## src/rtl/scaler_chain.sv

```systemverilog
// Binary divider chain extending the timer's FS01 square wave into FS02..FS(NST+1),
// with per-stage rise/fall strobes, wrap strobe and a coherent snapshot register.
module scaler_chain #(
  parameter int NST = 32
) (
  input  logic           SIM_CLK,
  input  logic           SIM_RST,
  input  logic           FS01,
  input  logic           SCAEN,
  input  logic           SCACLR,
  input  logic           RDSCL,
  output logic [NST-1:0] FS,
  output logic [NST-1:0] FA,
  output logic [NST-1:0] FB,
  output logic           SCLOVF,
  output logic [NST-1:0] SNAP,
  output logic           SNAPVLD
);

  localparam logic [NST-1:0] CNT_ZERO = {NST{1'b0}};
  localparam logic [NST-1:0] CNT_ONE  = {{(NST-1){1'b0}}, 1'b1};

  logic           fs01_q;
  logic [NST-1:0] cnt;
  logic [NST-1:0] cnt_d;
  logic           ovf_q;
  logic [NST-1:0] snap;
  logic           vld_q;

  logic           fall;
  logic           inc;

  // FS01 falling edge qualified by the count enable
  always_comb begin
    fall = fs01_q & ~FS01;
    inc  = SCAEN & fall;
  end

  // Input sampler, divider chain, delayed copy and wrap flag
  always_ff @(posedge SIM_CLK) begin
    if (SIM_RST) begin
      fs01_q <= 1'b0;
      cnt    <= CNT_ZERO;
      cnt_d  <= CNT_ZERO;
      ovf_q  <= 1'b0;
    end else begin
      fs01_q <= FS01;
      if (SCACLR) begin
        // Clearing both copies keeps the strobes quiet on a restart
        cnt   <= CNT_ZERO;
        cnt_d <= CNT_ZERO;
        ovf_q <= 1'b0;
      end else if (inc) begin
        cnt   <= cnt + CNT_ONE;
        cnt_d <= cnt;
        ovf_q <= &cnt;
      end else begin
        cnt   <= cnt;
        cnt_d <= cnt;
        ovf_q <= 1'b0;
      end
    end
  end

  // Snapshot captures the pre-update chain value in one register
  always_ff @(posedge SIM_CLK) begin
    if (SIM_RST) begin
      snap  <= CNT_ZERO;
      vld_q <= 1'b0;
    end else if (RDSCL) begin
      snap  <= cnt;
      vld_q <= 1'b1;
    end else begin
      snap  <= snap;
      vld_q <= 1'b0;
    end
  end

  // Outputs derive only from registers
  always_comb begin
    FS      = cnt;
    FA      = cnt & ~cnt_d;
    FB      = ~cnt & cnt_d;
    SCLOVF  = ovf_q;
    SNAP    = snap;
    SNAPVLD = vld_q;
  end

endmodule

```

## config.mk

```make
export PLATFORM = ihp-sg13g2
export DESIGN_NAME = scaler_chain
export DESIGN_NICKNAME = d
export VERILOG_FILES = /design/src/rtl/scaler_chain.sv
export SDC_FILE = /design/constraint.sdc
export NUM_CORES = 1
export LEC_CHECK = 0
export CAP_MARGIN = 20
export CELL_PAD_IN_SITES_DETAIL_PLACEMENT = 1
export CELL_PAD_IN_SITES_GLOBAL_PLACEMENT = 1
export CORE_UTILIZATION = 30
export DETAILED_ROUTE_END_ITERATION = 12
export DONT_BUFFER_PORTS = 1
export PLACE_DENSITY = 0.59
export SYNTH_ARGS = -nofsm -noshare
export SYNTH_HDL_FRONTEND = slang
export SYNTH_SLANG_ARGS = --single-unit
export TNS_END_PERCENT = 1
```

## constraint.sdc

```tcl
create_clock -name SIM_CLK -period 1.5 [get_ports SIM_CLK]
set_input_delay 0.075 -clock SIM_CLK [delete_from_list [all_inputs] [get_ports SIM_CLK]]
set_output_delay 0.075 -clock SIM_CLK [all_outputs]
set_load 0.02 [all_outputs]
```

==> results.tsv <==
metric	value	unit
layout_worst_path_cycle_share	91.9	%
syn-mean-instance-area	18.2	um2
p_leak	983	nW
fin_area	9940	um2
final_cell_mix	dfrbpq_1, tiehi, nor2b_1, buf_1, nand2_1	
place_area	8880	um2
dp_cells	562	
power_frac_comb	1.9	%
die-area	39400	um2
routed_via_density	5.29	
drv_fanout	1	
wl_metal4	118	um
status	finished, violations left	
worstSetupPathType	reg2reg	
synth_seq_cells	99	
grt_max_degree	61	
cts-root-buf	buf_8	
grt_use_total	5.97	%
seqCellArea	4850	um2
grt_pass1_wl	26100	um
n_tap_cell	0	
cp_max_fo	6	
htree_levels	4	
maxSlewViolCount	0	
crit_path_end_kind	flop	
die_w	199	um
slew_headroom	88.7	%
fin_nets	613	
p_int	0.00523	W
nFillCells	1822	
wl_metal2	10200	um
drc	0	
path_cells	nand4_1 -> nor4_2 -> buf_2 -> buf_2 -> buf_1 -> nand4_1 -> nor3_1 -> a21o_1	
synthToLayoutAreaGrowth	23.9	%
antenna_left	0	
worst_slew_pin_slew	0.284	ns
overflow	0	
critPathTopFamily	simple AND/OR/NAND/NOR gates	
globalplace.congestion	0.526	
die_y	199	um
dpl_worst_slack	0.0252	ns
fin_hold_ws	0.0104	ns
io_pins	136	
clk_pin_slew	0.03	ns
insertion_delay	0.30	ns
start_kind	flop	
rows	42	
port_buffers	0	
firstDrtPassIters	4	
p_clk_share	39.7	%
fmax	0.725	GHz
vias	3271	
coreArea	25900	um2
clk_path_buf_depth	2	
cts_buffers	17	
antenna_found_initial	1	
dr_wl_metal3	7910	um
rsz0062_at_grt	no	
netlist_instances	441	
drt_iter0_drc	92	
cp_data_required_time	1.68	ns
grt_pass1_vias	3434	
hold_path.class	in2reg	
instances_no_fill	618	
multi_input_area	2960	um2
synth_cell_types	27	
cts.sinks	99	
final_hold_viol_count	0	
crit_slowest_cell	dfrbpq_1	
finalWorstSetupSlack	0.121	ns
start_util	31.0	%
fin_worst_skew	0.00285	ns
hpwlAfterDp	12900	um
setup-violations-final	0	
vdd_ir_drop_max	6390	uV
netSwitchingFraction	14.6	%
synthTopCellsByArea	dfrbpq_1, nor2b_1, a21oi_1	
pwr-share-seq	58.4	%
critPathBufInv	3	
tns	0	ns
diodes	0	
wire_per_inst	29.5	um
max_stage_delay	0.19	ns
drive_gt1_share	4.05	%
p_per_area	616	nW/um2
switchingPower	0.000894	W
cts_resized	0	
wl	18200	um
ys_warn_count	1	
ys_seq_area_share	60.4	%
synth_area	8030	um2
cp.arrival	1.56	ns
reg2reg_slack	0.12	ns
cts_tree	built	
netlist.area_leader.share	60.4	%
max-cap-violations	0	
violations	fanout limit	
fin_crit	1.38	ns
netlist.top_cell.by_area	dfrbpq_1	
[power by group through the flow]
stage          clock [W]  sequential, W  combinational, W
5_1_grt          0.00259        0.00357          0.000133
3_3_place_gp           0        0.00361         0.0000667
3_5_place_dp           0        0.00361         0.0000666
6_report         0.00243        0.00358          0.000114
2_1_floorplan          0        0.00361         0.0000724
4_1_cts          0.00250        0.00358          0.000106
[per-stage QoR]
step,power [W],utilization (%)
floorplan,0.00368,-
global placement,0.00368,34.3
detailed placement,0.00368,34.3
CTS,0.00618,37.8
global route,0.00630,38.4
finish,0.00613,38.4
[worst register-to-register path, delay by kind of cell (launching register included)]
kind	cells	stage delay [ns]
flops	1	0.19
buf+inv	3	0.39
compound gates	1	0.10
simple gates	4	0.59
[cell usage after synthesis]
cell	n
a21o_1	6
a21oi_1	36
and2_1	33
and3_1	2
and4_1	2
buf_1	18
buf_2	3
buf_4	1
buf_8	1
dfrbpq_1	99
inv_1	2
nand2_1	41
nand2_2	1
nand2b_1	32
nand3_1	14
nand3b_1	1
nand4_1	12
nor2_1	31
nor2b_1	64
nor3_1	8
nor4_2	2
o21ai_1	4
or2_1	1
or3_1	4
tiehi	1
xnor2_1	4
xor2_1	18
[state kept, by name (all words and copies together), names as in the netlist]
name / flops
FS: 32
SNAP: 32
cnt_d: 32
SCLOVF: 1
SNAPVLD: 1
fs01_q: 1
[metal layers]
| metal | GRT usage (%) | vias up | part of all wire, % |
|---|---|---|---|
| Metal2 | 15.3 | 1482 | 56 |
| Metal4 | 0 | 0 | 0.65 |
| Metal3 | 9.19 | 23 | 43 |
| Metal5 | 0 | - | 0 |
| Metal1 | - | 1766 | - |
[cell type report]
| type | instances | share of cell area, % |
|---|---|---|
| tie | 99 | 7.22 |
| inverter | 2 | 0.109 |
| sequential | 99 | 48.8 |
| clock inverter | 13 | 0.712 |
| timing repair buffer | 72 | 5.86 |
| multi-input combinational | 316 | 29.8 |
| clock buffer | 17 | 7.54 |
[logic make-up (layout without fill, tap and decap cells)]
group	count (synthesis)	after routing	share of synthesized area, %
xor+xnor	22	22	3.98
buf+inv	25	104	2.58
other cells	1	99	0.0904
simple gates	248	248	27.5
compound gates	46	46	5.47
flops	99	99	60.4
[timing repair]
item                                    4_1_cts  5_1_grt
hold endpoints to repair                     34        0
setup buffers                                 0        5
hold buffers                                  5        0
endpoints found under the setup margin        0       12
[path summary, 6_finish.rpt]
path                                    startpoint  depth (start not counted)                   end
worst min register to register  FS[1]$_SDFFE_PP0P_                          2  SNAP[1]$_SDFFE_PP0P_
worst max register to register  FS[1]$_SDFFE_PP0P_                          8   FS[18]$_SDFFE_PP0P_
worst min-delay path                        SCACLR                          2  cnt_d[30]$_SDFF_PP0_
worst max-delay path            FS[1]$_SDFFE_PP0P_                          8   FS[18]$_SDFFE_PP0P_
Power figures use the tool's default switching activity.
